### src/rtl/mul6_seq_ctrl.sv
// mul6_seq_ctrl: 6x6 unsigned multiplier that time-multiplexes a single
// combinational 3x3 core over up to four steps, with valid/ready handshakes
// on the operand and result sides.
// Optional build macro: MUL_SKIP_ZERO_EN. When defined, steps whose partial
// product is known to be zero are skipped, which shortens the latency.

// Combinational 3x3 unsigned multiplier core
module mul_3x3 (
  input  logic [2:0] x,
  input  logic [2:0] y,
  output logic [5:0] prod
);
  assign prod = 6'(x) * 6'(y);
endmodule

module mul6_seq_ctrl (
  input  logic        clk,
  input  logic        rst_n,
  input  logic        in_valid,
  output logic        in_ready,
  input  logic [5:0]  a,
  input  logic [5:0]  b,
  output logic        out_valid,
  input  logic        out_ready,
  output logic [11:0] p,
  output logic        busy
);
  localparam int unsigned HALF_W = 3;
  localparam int unsigned OP_W   = 6;
  localparam int unsigned PP_W   = 6;
  localparam int unsigned ACC_W  = 12;
  localparam int unsigned STEPS  = 4;

  typedef enum logic [1:0] {IDLE, RUN, DONE} state_t;

  state_t               state;
  logic [OP_W-1:0]      a_q, b_q;
  logic [1:0]           step_q;
  logic [STEPS-1:0]     mask_q;

  logic [STEPS-1:0]     mask_c;
  logic [STEPS-1:0]     mask_rem_c;
  logic [HALF_W-1:0]    x_c, y_c;
  logic [PP_W-1:0]      pp_c;
  logic [3:0]           shift_c;
  logic [ACC_W-1:0]     sum_c;

  // Index of the lowest set bit in a step mask (mask assumed nonzero)
  function automatic logic [1:0] first_set(input logic [STEPS-1:0] m);
    if (m[0])      return 2'd0;
    else if (m[1]) return 2'd1;
    else if (m[2]) return 2'd2;
    else           return 2'd3;
  endfunction

  // Step mask evaluated from the offered operands at acceptance
`ifdef MUL_SKIP_ZERO_EN
  always_comb begin
    mask_c[0] = (a[2:0] != 3'd0) && (b[2:0] != 3'd0);
    mask_c[1] = (a[2:0] != 3'd0) && (b[5:3] != 3'd0);
    mask_c[2] = (a[5:3] != 3'd0) && (b[2:0] != 3'd0);
    mask_c[3] = (a[5:3] != 3'd0) && (b[5:3] != 3'd0);
  end
`else
  assign mask_c = 4'b1111;
`endif

  // Operand half selection: step bit 1 picks the high half of a, bit 0 of b
  always_comb begin
    x_c        = step_q[1] ? a_q[5:3] : a_q[2:0];
    y_c        = step_q[0] ? b_q[5:3] : b_q[2:0];
    shift_c    = 4'(HALF_W) * (4'(step_q[0]) + 4'(step_q[1]));
    mask_rem_c = mask_q & ~(4'(1) << step_q);
  end

  mul_3x3 u_mul (
    .x    (x_c),
    .y    (y_c),
    .prod (pp_c)
  );

  assign sum_c = p + (ACC_W'(pp_c) << shift_c);

  // Control FSM, operand capture and accumulator; all outputs registered
  always_ff @(posedge clk or negedge rst_n) begin
    if (!rst_n) begin
      state     <= IDLE;
      a_q       <= '0;
      b_q       <= '0;
      step_q    <= '0;
      mask_q    <= '0;
      p         <= '0;
      in_ready  <= 1'b1;
      out_valid <= 1'b0;
      busy      <= 1'b0;
    end else begin
      unique case (state)
        IDLE: begin
          if (in_valid) begin
            a_q      <= a;
            b_q      <= b;
            p        <= '0;
            mask_q   <= mask_c;
            in_ready <= 1'b0;
            busy     <= 1'b1;
            if (mask_c != '0) begin
              step_q <= first_set(mask_c);
              state  <= RUN;
            end else begin
              step_q    <= '0;
              out_valid <= 1'b1;
              state     <= DONE;
            end
          end
        end
        RUN: begin
          p      <= sum_c;
          mask_q <= mask_rem_c;
          if (mask_rem_c != '0) begin
            step_q <= first_set(mask_rem_c);
          end else begin
            out_valid <= 1'b1;
            state     <= DONE;
          end
        end
        DONE: begin
          if (out_ready) begin
            out_valid <= 1'b0;
            busy      <= 1'b0;
            in_ready  <= 1'b1;
            step_q    <= '0;
            state     <= IDLE;
          end
        end
        default: state <= IDLE;
      endcase
    end
  end
endmodule

### config.mk
export PLATFORM = ihp-sg13g2
export DESIGN_NAME = mul6_seq_ctrl
export DESIGN_NICKNAME = d
export VERILOG_FILES = /design/src/rtl/mul6_seq_ctrl.sv
export SDC_FILE = /design/constraint.sdc
export NUM_CORES = 1
export LEC_CHECK = 0
export BUFFER_PORTS_ARGS = -buffer_cell sg13g2_buf_2
export CORE_ASPECT_RATIO = 1.2
export CORE_UTILIZATION = 25
export CTS_CLUSTER_DIAMETER = 200
export DETAILED_ROUTE_END_ITERATION = 6
export PLACE_DENSITY_LB_ADDON = 0.2
export SLEW_MARGIN = 25
export SYNTH_ARGS = -nofsm -noshare
export SYNTH_HDL_FRONTEND = slang
export SYNTH_SLANG_ARGS = --single-unit
### constraint.sdc
create_clock -name clk -period 2.37 [get_ports clk]
set_clock_uncertainty 0.1 [all_clocks]
set_input_delay 0.1185 -clock clk [delete_from_list [all_inputs] [get_ports clk]]
set_output_delay 0.1185 -clock clk [all_outputs]
set_load 0.01 [all_outputs]
### Word level (Yosys, flattened, before mapping)

Index checks and enable logic that the tools add are counted.

| cells by class | value |
|---|---|
| muxes and demuxes | 24 |
| equality and inequality tests | 6 |
| reductions and logical operators | 12 |
| add/sub/neg operators | 2 |
| shifts and indexed selects | 2 |
| bitwise logic cells | 2 |
| $mul | 2 |

Operators with widths:

| cell | number |
|---|---|
| $pmux W12 S2 | 1 |
| $mux W2 | 7 |
| $add A12 B12 Y12 | 1 |
| $mux W12 | 1 |
| $pmux W2 S3 | 2 |
| $shl A6 B4 Y12 | 1 |
| $reduce_and A3 Y1 | 3 |
| $ne A2 B2 Y1 const B | 4 |
| $pmux W4 S2 | 1 |
| $mul A3 B3 Y6 | 1 |
| $mux W1 | 6 |
| $mux W3 | 2 |
| $pmux W1 S2 | 3 |
| $reduce_bool A2 Y1 | 3 |
| $and A4 B4 Y4 | 1 |
| $mul A2 B2 Y4 const A | 1 |
| $mux W4 | 1 |
| $not A4 Y4 | 1 |
| $reduce_and A2 Y1 | 2 |
| $reduce_and A4 Y1 | 1 |
| $reduce_bool A4 Y1 | 1 |
| $shl A1 B2 Y4 const A | 1 |
| $reduce_bool A3 Y1 | 1 |
| $add A1 B1 Y2 | 1 |
| 3 further kinds | 3 |

| word-level totals | value |
|---|---|
| input port bits | 16 |
| register bits | 35 |
| output and inout bits | 15 |
| logic and storage cells | 59 |

### Longest topological paths before layout

Gate-level depths: netlist (run 1).

| depth | value |
|---|---|
| depth after elaboration | 8 |
| mapped depth | 16 |
| gate-level depth less buffers | 14 |

### By module

From an unflattened synthesis (run 1), not the netlist that was laid out.

| unflattened totals | value |
|---|---|
| cells, all modules | 318 |
| area, all modules | 4640.8 um^2 |

By module, submodules not included:

| module | cells each | instances | area each (um^2) |
|---|---|---|---|
| mul6_seq_ctrl | 282 | 1 | 4305.2 |
| mul_3x3 | 36 | 1 | 335.7 |

### Worst setup path after synthesis (run 1)

Ideal clock, no wire load.

| timing path | value |
|---|---|
| path type | reg-to-reg |
| from | register step_q[1] |
| to | register p[11] |
| cell stages (with the launch flop) | 17 |
| setup time | 0.126 ns |
| required time | 2.144 ns |
| path slack | -0.069 ns |
| data arrival time | 2.214 ns |
| cell sequence | dfrbpq_1 buf_16 mux2_2 and2_1 buf_4 o21ai_1 a22oi_1 o21ai_1 nand2_2 and3_1 a221oi_1 a21o_2 nand3_1 and3_1 nor4_2 a221oi_1 nand3b_1 |

| on the way | value |
|---|---|
| longest elaborated chain between the ends | 5 |
| elaborated cells between the ends (all ways) | 7 |
| those cells by class | add/sub: 2; mul: 2; shift: 1; mux: 2 |

Ends and longest elaborated chain:

| what | line | RTL |
|---|---|---|
| from (decl) | 38 | `logic [1:0] step_q;` |
| from (signal assigned) | 107 | `step_q <= first_set(mask_c);` |
| from (signal assigned) | 120 | `step_q <= first_set(mask_rem_c);` |
| $mux W3 / $add A1 B1 Y2 (equally long branches) | 70, 72 |  |
| $mul A3 B3 Y6 / $mul A2 B2 Y4 (equally long branches) | 13, 72 |  |
| $shl A6 B4 Y12 * | 82 | `assign sum_c = p + (ACC_W'(pp_c) << shift_c);` |
| $add A12 B12 Y12 * | 82 |  |
| $pmux W12 S2 * | 97 | `unique case (state)` |
| to (signal assigned) | 117 | `p <= sum_c;` |
| to (decl) | 25 | `output logic [11:0] p,` |

Mark *: on every way between the ends. The rest lies on a longest branch, timed or not.
A chain may end at the register's enable or synchronous reset.

### Worst setup path in the final report (run 1)

| timing path | value |
|---|---|
| from | register step_q[0] |
| to | register p[10] |

| on the way | value |
|---|---|
| longest elaborated chain between the ends | 5 |
| elaborated cells between the ends (all ways) | 7 |
| those cells by class | add/sub: 2; mul: 2; shift: 1; mux: 2 |

Ends and longest elaborated chain:

| what | line |
|---|---|
| $mux W3 / $add A1 B1 Y2 (equally long branches) | 71, 72 |
| $mul A3 B3 Y6 / $mul A2 B2 Y4 (equally long branches) | 13, 72 |
| $shl A6 B4 Y12 * | 82 |
| $add A12 B12 Y12 * | 82 |
| $pmux W12 S2 * | 97 |

Marked as above.

==> results of run 1 <==
## cell families after synthesis
family	Yosys count	share of synthesized area
xor gates and xnor gates	16	0.0517
buffers and inverters	29	0.0601
and+or+nand+nor	124	0.247
DFF	35	0.381
AOI/OAI and AO/OA	77	0.173
muxes	21	0.0872
## Yosys cell counts
| library cell | number |
|---|---|
| and2_1 | 11 |
| a221oi_1 | 5 |
| nand3b_1 | 5 |
| inv_1 | 19 |
| nand2_2 | 1 |
| or3_1 | 3 |
| and3_1 | 3 |
| a21o_1 | 6 |
| a21oi_2 | 1 |
| nor2b_1 | 6 |
| xnor2_1 | 6 |
| buf_16 | 1 |
| or2_1 | 4 |
| nand3_1 | 15 |
| nor2_2 | 1 |
| or2_2 | 2 |
| nor2_1 | 21 |
| and4_1 | 1 |
| xor2_1 | 10 |
| dfrbpq_1 | 35 |
| nor4_2 | 1 |
| buf_1 | 5 |
| nand2_1 | 29 |
| a22oi_1 | 11 |
| buf_4 | 1 |
| nand2b_1 | 14 |
| nor3_1 | 5 |
| mux2_2 | 6 |
| buf_8 | 3 |
| o21ai_1 | 35 |
| mux2_1 | 15 |
| a21o_2 | 1 |
| a21oi_1 | 18 |
| and4_2 | 1 |
| nand4_1 | 1 |
## critical path: cells and delay by family (launching register included)
family / cells / cell delay [ps]
AOI/OAI and AO/OA: 6 / 730
xor gates and xnor gates: 1 / 150
buffers and inverters: 2 / 210
DFF: 1 / 210
muxes: 2 / 350
and+or+nand+nor: 5 / 550
## registers in the layout, indices dropped and copies added (netlist names)
register / cells
mask_q: 4
in_ready: 1
state: 2
p: 12
busy: 1
a_q: 6
out_valid: 1
step_q: 2
b_q: 6
## stage by stage
step | instance area, µm² | setup TNS (ps) | setup WS [ps]
2_1_floorplan | 4510 | -15.5 | -15.5
3_3_place_gp | 5140 | -110 | -56.8
3_5_place_dp | 5140 | -219 | -100
4_1_cts | 5460 | -61.7 | -38.5
5_1_grt | 5520 | -1010 | -272
6_report | 5520 | -113 | -52.6
## worst paths after layout
path                                 from  slack (ps)   endpoint  depth (start not counted)
worst max-delay path            step_q[0]         -50      p[10]                         16
worst min-delay path                 b[2]          30     b_q[2]                          2
worst max register to register  step_q[0]         -50      p[10]                         16
worst min register to register  out_valid         210  out_valid                          2
max in group asynchronous           rst_n        1510       p[5]                          3
min in group asynchronous           rst_n          80     b_q[5]                          1
## layout make-up
cell class | instances | area, µm²
Timing Repair Buffer | 114 | 909
Clock inverter | 5 | 27.2
Inverter | 19 | 103
Clock buffer | 11 | 227
Multi-Input combinational cell | 238 | 2540
Sequential cell | 35 | 1720
Fill cell | 1226 | 12000
## per-layer routing
| metal | track usage | wire (µm) |
|---|---|---|
| Metal3 | 0.0744 | 4060 |
| Metal2 | 0.116 | 5370 |
| Metal5 | 0 | 8 |
| Metal4 | 0.00138 | 110 |
## timing repair
action,CTS,global route
hold endpoints to repair,0,0
setup buffers,7,6
pin swaps,12,10
resized for setup,5,3
endpoints found under the setup margin,3,5
==> impl_metrics.env, run 1 <==
export IMPL_ys_warn_count=1
export IMPL_cts_tree="done"
export IMPL_grt_pass1_wl_mm=15.4
export IMPL_max_freq_ghz=0.413
export IMPL_final_max_slew_violation_count=0
export IMPL_floorplan_core_area_um2=17500
export IMPL_synth_top_cells_by_area="dfrbpq_1 (38%), o21ai_1 (7.1%), mux2_1 (6.1%)"
export IMPL_synthCells=302
export IMPL_ant_nets=0
export IMPL_violations="negative setup slack"
export IMPL_die_height_um=182
export IMPL_holdWs_ps=34.4
export IMPL_synth_top_area_share=0.381
export IMPL_htreeDepth=3
export IMPL_placementRows=38
export IMPL_cts_root_buffer="buf_8"
export IMPL_dp_final_hpwl_mm=7.63
export IMPL_wire_per_inst_um=22.6
export IMPL_period_needed_ps=2420
export IMPL_crit_path_start_kind="register"
export IMPL_yosys_cell_types_count=35
export IMPL_setup_viol=3
export IMPL_routed_wl_mm=9.55
export IMPL_hold_violations=0
export IMPL_hold_buffers=0
export IMPL_start_util=0.257
export IMPL_drcViolationCount=0
export IMPL_gp_congestion=0.475
export IMPL_port_buffers=30
export IMPL_first_pass_iters=4
export IMPL_syn_cell_area_um2=4500
export IMPL_period_share=1.02
export IMPL_antenna_found_initial=0
export IMPL_status="finished with violations"
export IMPL_drv_fanout=0
export IMPL_post_route_util=0.315
export IMPL_final_common_cell="buf_1"
export IMPL_syn_area_per_cell_um2=14.9
export IMPL_vias=2395
export IMPL_grt_start_max_net_pins=9
export IMPL_taps=0
export IMPL_drt_iter0_markers=168
export IMPL_path_cells="mux2_2 -> and4_2 -> buf_1 -> o21ai_1 -> a22oi_1 -> buf_1 -> nor3_1 -> a21o_1 -> nor3_1 -> nand2b_1 -> a22oi_1 -> nand3_1 -> a21oi_2 -> xor2_1 -> o21ai_1 -> mux2_1"
export IMPL_hp_class="primary input to register"
export IMPL_clockBufferDepth=2
export IMPL_tritoncts_num_buffers=9
export IMPL_drive_gt1_frac=0.164
export IMPL_rsz0062_at_grt="yes"
export IMPL_slowest_stage="mux2_2"
export IMPL_diodes=0
export IMPL_clk_pin_slew_ps=30
export IMPL_grt_pass1_vias=2527
export IMPL_vias_per_cell=5.68
export IMPL_worst_slack_ps=-52.6
export IMPL_clk_latency_ps=170
export IMPL_crit_required_ps=2320
export IMPL_synth_nets=318
export IMPL_grt_overflow=0
export IMPL_fp_dieW_um=157
export IMPL_cap_violations=0
export IMPL_end_kind="register"
export IMPL_path_max_fanout=5
export IMPL_area_growth_pct=22.8
export IMPL_synth_seq_cells=35
export IMPL_tightestPinTransition_ps=446
export IMPL_path_class="register to register"
export IMPL_cts_sinks=35
export IMPL_yosysSeqAreaShare=0.381
export IMPL_maxSlewHeadroom=0.822
export IMPL_final_nets=433
export IMPL_synth_largest_area_cell="dfrbpq_1"
export IMPL_grt_use_total=0.0470
export IMPL_dp_cells=394
export IMPL_crit_path_max_incr_delay_ps=220
export IMPL_die_area_um2=28600
export IMPL_fin_cells=422
export IMPL_worst_ep_arrival_time_ps=2370
export IMPL_io_pins=31
export IMPL_layout_common_cells="buf_1 (79), buf_2 (36), o21ai_1 (35)"
Power of run 1 is left out: the tool's default activity adds up to more than one toggle a clock period on the data nets, which glitch-free logic cannot reach.
==> run 2: changes to the inputs <==
--- a/config.mk
+++ b/config.mk
@@ -13,2 +13,3 @@
 export PLACE_DENSITY_LB_ADDON = 0.2
+export SETUP_SLACK_MARGIN = 0.02
 export SLEW_MARGIN = 25
==> constraint.sdc (replaced) <==
create_clock -name clk -period 2.37 [get_ports clk]
set_clock_uncertainty 0.1 [all_clocks]
set_input_delay 0.474 -clock clk [delete_from_list [all_inputs] [get_ports clk]]
set_output_delay 0.474 -clock clk [all_outputs]
set_load 0.01 [all_outputs]
==> run 2 against run 1 <==
  * The run still ends with negative setup slack unresolved
  * Non-clock buffer count fell by 20
  * Sequential cell count unchanged
  * Sequential share of layout area increased by 0.99 points
  * Wire length down 2.4%
  * Fmax up 0.75%
  * Via count shrank 3.8%
  * Count of clock-buffer cells in the layout stayed put
  * Utilization shrank 0.97 points
  * Largest cell class unchanged
  * Highest routed layer is now Metal4
==> impl_metrics.env, run 2 (synthesis results as in run 1) <==
export IMPL_status="finished with violations"
export IMPL_violations="negative setup slack"
export IMPL_vias_per_cell=5.73
export IMPL_worst_ep_arrival_time_ps=2350
export IMPL_cts_tree="done"
export IMPL_grt_pass1_wl_mm=14.9
export IMPL_dr_max_layer_used="Metal4"
export IMPL_routed_wl_mm=9.33
export IMPL_diodes=0
export IMPL_cp_buffers_inverters=0
export IMPL_hp_class="register to register"
export IMPL_period_needed_ps=2400
export IMPL_fin_setup_tns_ps=-47.0
export IMPL_crit_top_cell="and3_1"
export IMPL_tightestPinTransition_ps=467
export IMPL_slowest_stage="and4_2"
export IMPL_max_freq_ghz=0.416
export IMPL_largest_reg_flops=12
export IMPL_crit_path_start_kind="register"
export IMPL_taps=0
export IMPL_cts_root_buffer="buf_8"
export IMPL_maxSlewHeadroom=0.814
export IMPL_tritoncts_num_buffers=9
export IMPL_path_cells="mux2_2 -> and4_2 -> xor2_1 -> a21o_1 -> and3_1 -> o21ai_1 -> and3_1 -> a221oi_1 -> a21o_2 -> nand3_1 -> and3_1 -> nor4_2 -> a221oi_1 -> nand3b_1"
export IMPL_first_pass_iters=4
export IMPL_crit_required_ps=2310
export IMPL_htreeDepth=3
export IMPL_grt_use_total=0.0456
export IMPL_area_growth_pct=19.0
export IMPL_ant_nets=0
export IMPL_drv_fanout=0
export IMPL_worst_slack_ps=-34.4
export IMPL_final_common_cell="buf_1"
export IMPL_critPathTopFamily="simple AND/OR/NAND/NOR gates"
export IMPL_wire_per_inst_um=23.2
export IMPL_cts_sinks=35
export IMPL_drt_iter0_markers=100
export IMPL_drt_metal2_wl_mm=5.30
export IMPL_die_area_um2=28600
export IMPL_drive_gt1_frac=0.162
export IMPL_antenna_found_initial=0
export IMPL_post_dp_cell_area_um2=5060
export IMPL_clk_pin_slew_ps=30
export IMPL_clk_latency_ps=170
export IMPL_rsz0062_at_grt="yes"
export IMPL_path_class="register to register"
export IMPL_port_buffers=30
export IMPL_layout_common_cells="buf_1 (61), o21ai_1 (35), buf_2 (35)"
export IMPL_dp_final_hpwl_mm=7.65
export IMPL_final_nets=413
export IMPL_grt_start_max_net_pins=9
export IMPL_placementRows=38
export IMPL_final_max_slew_violation_count=0
export IMPL_die_height_um=182
export IMPL_io_pins=31
export IMPL_path_max_fanout=5
export IMPL_top_regs="p x12, a_q x6, b_q x6"
export IMPL_setup_viol=2
export IMPL_post_route_util=0.306
export IMPL_regMostFlops="p"
export IMPL_end_kind="register"
export IMPL_vias=2304
export IMPL_wl_metal4_um=81
export IMPL_cap_violations=0
export IMPL_hold_violations=0
export IMPL_fp_dieW_um=157
export IMPL_period_share=1.01
export IMPL_clockBufferDepth=2
export IMPL_start_util=0.257
export IMPL_fill_cells=1228
export IMPL_grt_overflow=0
export IMPL_wl_metal3_mm=3.95
export IMPL_final_cell_area_um2=5350
export IMPL_gp_congestion=0.470
export IMPL_floorplan_core_area_um2=17500
export IMPL_drcViolationCount=0
export IMPL_grt_pass1_vias=2376
export IMPL_crit_path_max_incr_delay_ps=210
[run 2: worst reg2reg max path: stages, from the launching register on]
cell	delay, ps
dfrbpq_2	200
mux2_2	160
and4_2	210
xor2_1	130
a21o_1	170
and3_1	160
o21ai_1	70
and3_1	110
a221oi_1	170
a21o_2	160
nand3_1	150
and3_1	130
nor4_2	120
a221oi_1	120
nand3b_1	110
[run 2: per-stage QoR]
step                std cells  setup WS, ps  hold WS [ps]
floorplan                 302         -12.4           199
global placement          383          1.93           195
detailed placement        383         -65.2           202
CTS                       401         -25.8           210
global route              402          -249           225
finish                    402         -34.4           208
[run 2: repair_timing]
action | 4_1_cts | 5_1_grt
gates resized for setup | 2 | 2
hold buffers | 0 | 0
setup endpoints to repair | 3 | 5
pin swaps | 8 | 4
setup buffers | 2 | 1
[run 2: path summary, 6_finish.rpt]
check / startpoint / endpoint / slack, ps / cells after the start
worst min-delay path: out_valid / out_valid / 210 / 2
max in group asynchronous: rst_n / p[10] / 1370 / 2
worst max register to register: step_q[0] / p[11] / -30 / 14
worst max-delay path: step_q[0] / p[11] / -30 / 14
min in group asynchronous: rst_n / a_q[1] / 460 / 1
worst min register to register: out_valid / out_valid / 210 / 2
[run 2: per-layer routing]
metal   vias to the layer above  global-route usage
Metal3                       11              0.0711
Metal5                        -                   0
Metal1                     1274                   -
Metal4                        0                   0
Metal2                     1019               0.115
[run 2: final cells by class]
| class | instances | area (µm²) | share of cell area |
|---|---|---|---|
| multi-input cells | 238 | 2530 | 0.473 |
| clock buffers | 11 | 227 | 0.0424 |
| inverters | 19 | 103 | 0.0193 |
| clock inverters | 5 | 27.2 | 0.00509 |
| flip-flops and latches | 35 | 1720 | 0.321 |
| repair buffers | 94 | 746 | 0.139 |
Power of run 2 is left out for the same reason.
==> run 3: changes to the inputs <==
Settings changed: SYNTH_HIERARCHICAL set to 1.
==> run 3 against run 2 <==
  * The flow still finishes with violations (negative setup slack)
  * Worst hold slack got worse by 6.5 ps
  * Final cell count increased by 5.5%
  * Fmax decreased by 0.58%
  * Sequential share of layout area decreased by 1.5 points
==> impl_metrics.env, run 3 <==
export IMPL_synth_seq_cells=35
export IMPL_floorplan_core_area_um2=18300
export IMPL_final_common_cell="buf_1"
export IMPL_grt_overflow=0
export IMPL_clockBufferDepth=2
export IMPL_yosysSeqAreaShare=0.369
export IMPL_syn_cell_area_um2=4640
export IMPL_synth_top_area_share=0.369
export IMPL_grt_pass1_wl_mm=15.6
export IMPL_grt_use_total=0.0466
export IMPL_yosys_top_cells_count="o21ai_1 (39), nand2_1 (36), dfrbpq_1 (35)"
export IMPL_first_pass_iters=4
export IMPL_drive_gt1_frac=0.182
export IMPL_area_growth_pct=20.8
export IMPL_slowest_stage="mux2_2"
export IMPL_hp_class="register to register"
export IMPL_regMostFlops="p"
export IMPL_synthCells=318
export IMPL_clk_pin_slew_ps=30
export IMPL_grt_metal2_usage=0.130
export IMPL_final_nets=437
export IMPL_cts_tree="done"
export IMPL_port_buffers=30
export IMPL_cts_sinks=35
export IMPL_final_max_slew_violation_count=0
export IMPL_end_kind="register"
export IMPL_cts_root_buffer="buf_8"
export IMPL_syn_area_per_cell_um2=14.6
export IMPL_grtUsagemetal3=0.0652
export IMPL_diodes=0
export IMPL_fill_cells=1253
export IMPL_worst_ep_arrival_time_ps=2360
export IMPL_path_max_fanout=6
export IMPL_critPathTopFamily="compound AO/OA/AOI/OAI gates"
export IMPL_grt_pass1_vias=2514
export IMPL_start_util=0.254
export IMPL_die_height_um=184
export IMPL_use_metal4=0
export IMPL_worst_slack_ps=-48.6
export IMPL_tritoncts_num_buffers=9
export IMPL_synth_top_cells_by_area="dfrbpq_1 (37%), mux2_1 (7.8%), o21ai_1 (7.6%)"
export IMPL_vias_per_cell=6.01
export IMPL_antenna_found_initial=0
export IMPL_path_class="register to register"
export IMPL_crit_top_cell="buf_2"
export IMPL_tightestPinTransition_ps=437
export IMPL_yosysMostFrequentCell="o21ai_1"
export IMPL_gp_congestion=0.475
export IMPL_rsz0062_at_grt="yes"
export IMPL_htreeDepth=3
export IMPL_taps=0
export IMPL_synth_flop_cell="dfrbpq_1"
export IMPL_drv_fanout=0
export IMPL_vias=2547
export IMPL_clk_latency_ps=170
export IMPL_path_cells="mux2_2 -> buf_2 -> o21ai_1 -> a21o_1 -> a221oi_1 -> buf_2 -> buf_1 -> a21o_1 -> a221oi_1 -> buf_1 -> nor3_2 -> a21oi_2 -> a21oi_2 -> o21ai_1 -> nand4_1 -> buf_2 -> mux2_2 -> nand4_1"
export IMPL_drt_iter0_markers=73
export IMPL_routed_wl_mm=10.0
export IMPL_post_route_util=0.307
export IMPL_cap_violations=0
export IMPL_grt_busiest_layer="Metal2"
export IMPL_wire_per_inst_um=23.7
export IMPL_layout_common_cells="buf_1 (67), buf_2 (40), o21ai_1 (39)"
export IMPL_cp_buffers_inverters=5
export IMPL_hold_violations=0
export IMPL_drcViolationCount=0
export IMPL_status="finished with violations"
export IMPL_crit_path_max_incr_delay_ps=230
export IMPL_placementRows=39
export IMPL_die_area_um2=29400
export IMPL_max_freq_ghz=0.413
export IMPL_violations="negative setup slack"
export IMPL_dp_final_hpwl_mm=8.00
export IMPL_yosys_cell_types_count=35
export IMPL_synth_largest_area_cell="dfrbpq_1"
export IMPL_period_share=1.02
export IMPL_period_needed_ps=2420
export IMPL_crit_required_ps=2310
export IMPL_seqCellArea_um2=1720
export IMPL_ys_warn_count=4
export IMPL_maxSlewHeadroom=0.826
export IMPL_setup_viol=3
export IMPL_io_pins=31
export IMPL_multi_input_area_um2=2690
export IMPL_largest_reg_flops=12
export IMPL_top_regs="p x12, a_q x6, b_q x6"
export IMPL_synth_nets=334
export IMPL_crit_path_start_kind="register"
export IMPL_grt_start_max_net_pins=9
export IMPL_ant_nets=0
export IMPL_fp_dieW_um=159
export IMPL_hold_buffers=0
-- run 3: layer usage --
metal	share of wire	vias to the layer above	wire [µm]
Metal2	0.58	1139	5850
Metal3	0.39	45	3960
Metal4	0.023	0	228
Metal1	-	1363	-
Metal5	0	-	0
-- run 3: path summary, 6_finish.rpt --
check | startpoint | to | slack, ps | depth (start not counted)
min | out_valid | out_valid | 200 | 2
max reg2reg | step_q[1] | p[11] | -50 | 18
min reg2reg | out_valid | out_valid | 200 | 2
min in group asynchronous | rst_n | p[2] | 450 | 1
max in group asynchronous | rst_n | a_q[2] | 1230 | 3
max | step_q[1] | p[11] | -50 | 18
-- run 3: cell families (layout without fill, tap and decap cells) --
group                     count (synthesis)  in the layout  synth area share
buffers and inverters                    34            140            0.0653
DFF                                      35             35             0.369
AOI/OAI and AO/OA                        89             89             0.194
xor gates and xnor gates                 10             10            0.0313
muxes                                    26             26             0.104
and+or+nand+nor                         124            124             0.236
-- run 3: worst reg2reg max path: stages, from the launching register on --
cell,delay [ps]
dfrbpq_2,210
mux2_2,230
buf_2,100
o21ai_1,80
a21o_1,110
a221oi_1,130
buf_2,140
buf_1,80
a21o_1,110
a221oi_1,150
buf_1,130
nor3_2,40
a21oi_2,80
a21oi_2,90
o21ai_1,60
nand4_1,120
buf_2,110
mux2_2,140
nand4_1,70
-- run 3: metrics by stage --
stage          worst slack [ps]  std cells  setup TNS (ps)  cell area, µm²  hold slack (ps)
2_1_floorplan              -141        318            -290            4730              172
3_3_place_gp              -85.3        397            -148            5230              192
3_5_place_dp               -136        397            -365            5230              194
4_1_cts                   -26.9        419           -32.9            5560              203
5_1_grt                    -225        424           -1070            5610              222
6_report                  -48.6        424           -60.7            5610              202
-- run 3: timing repair --
| action | CTS | global route |
|---|---|---|
| endpoints found under the setup margin | 7 | 9 |
| gates resized for setup | 10 | 3 |
| pin swaps | 11 | 11 |
| setup buffers | 8 | 5 |
-- run 3: final cells by class --
type | count | area share
multi-input combinational | 249 | 0.480
sequential | 35 | 0.306
timing repair buffer | 107 | 0.151
clock buffer | 9 | 0.0379
inverter | 19 | 0.0197
clock inverter | 5 | 0.00485
Power of run 3 is left out for the same reason.
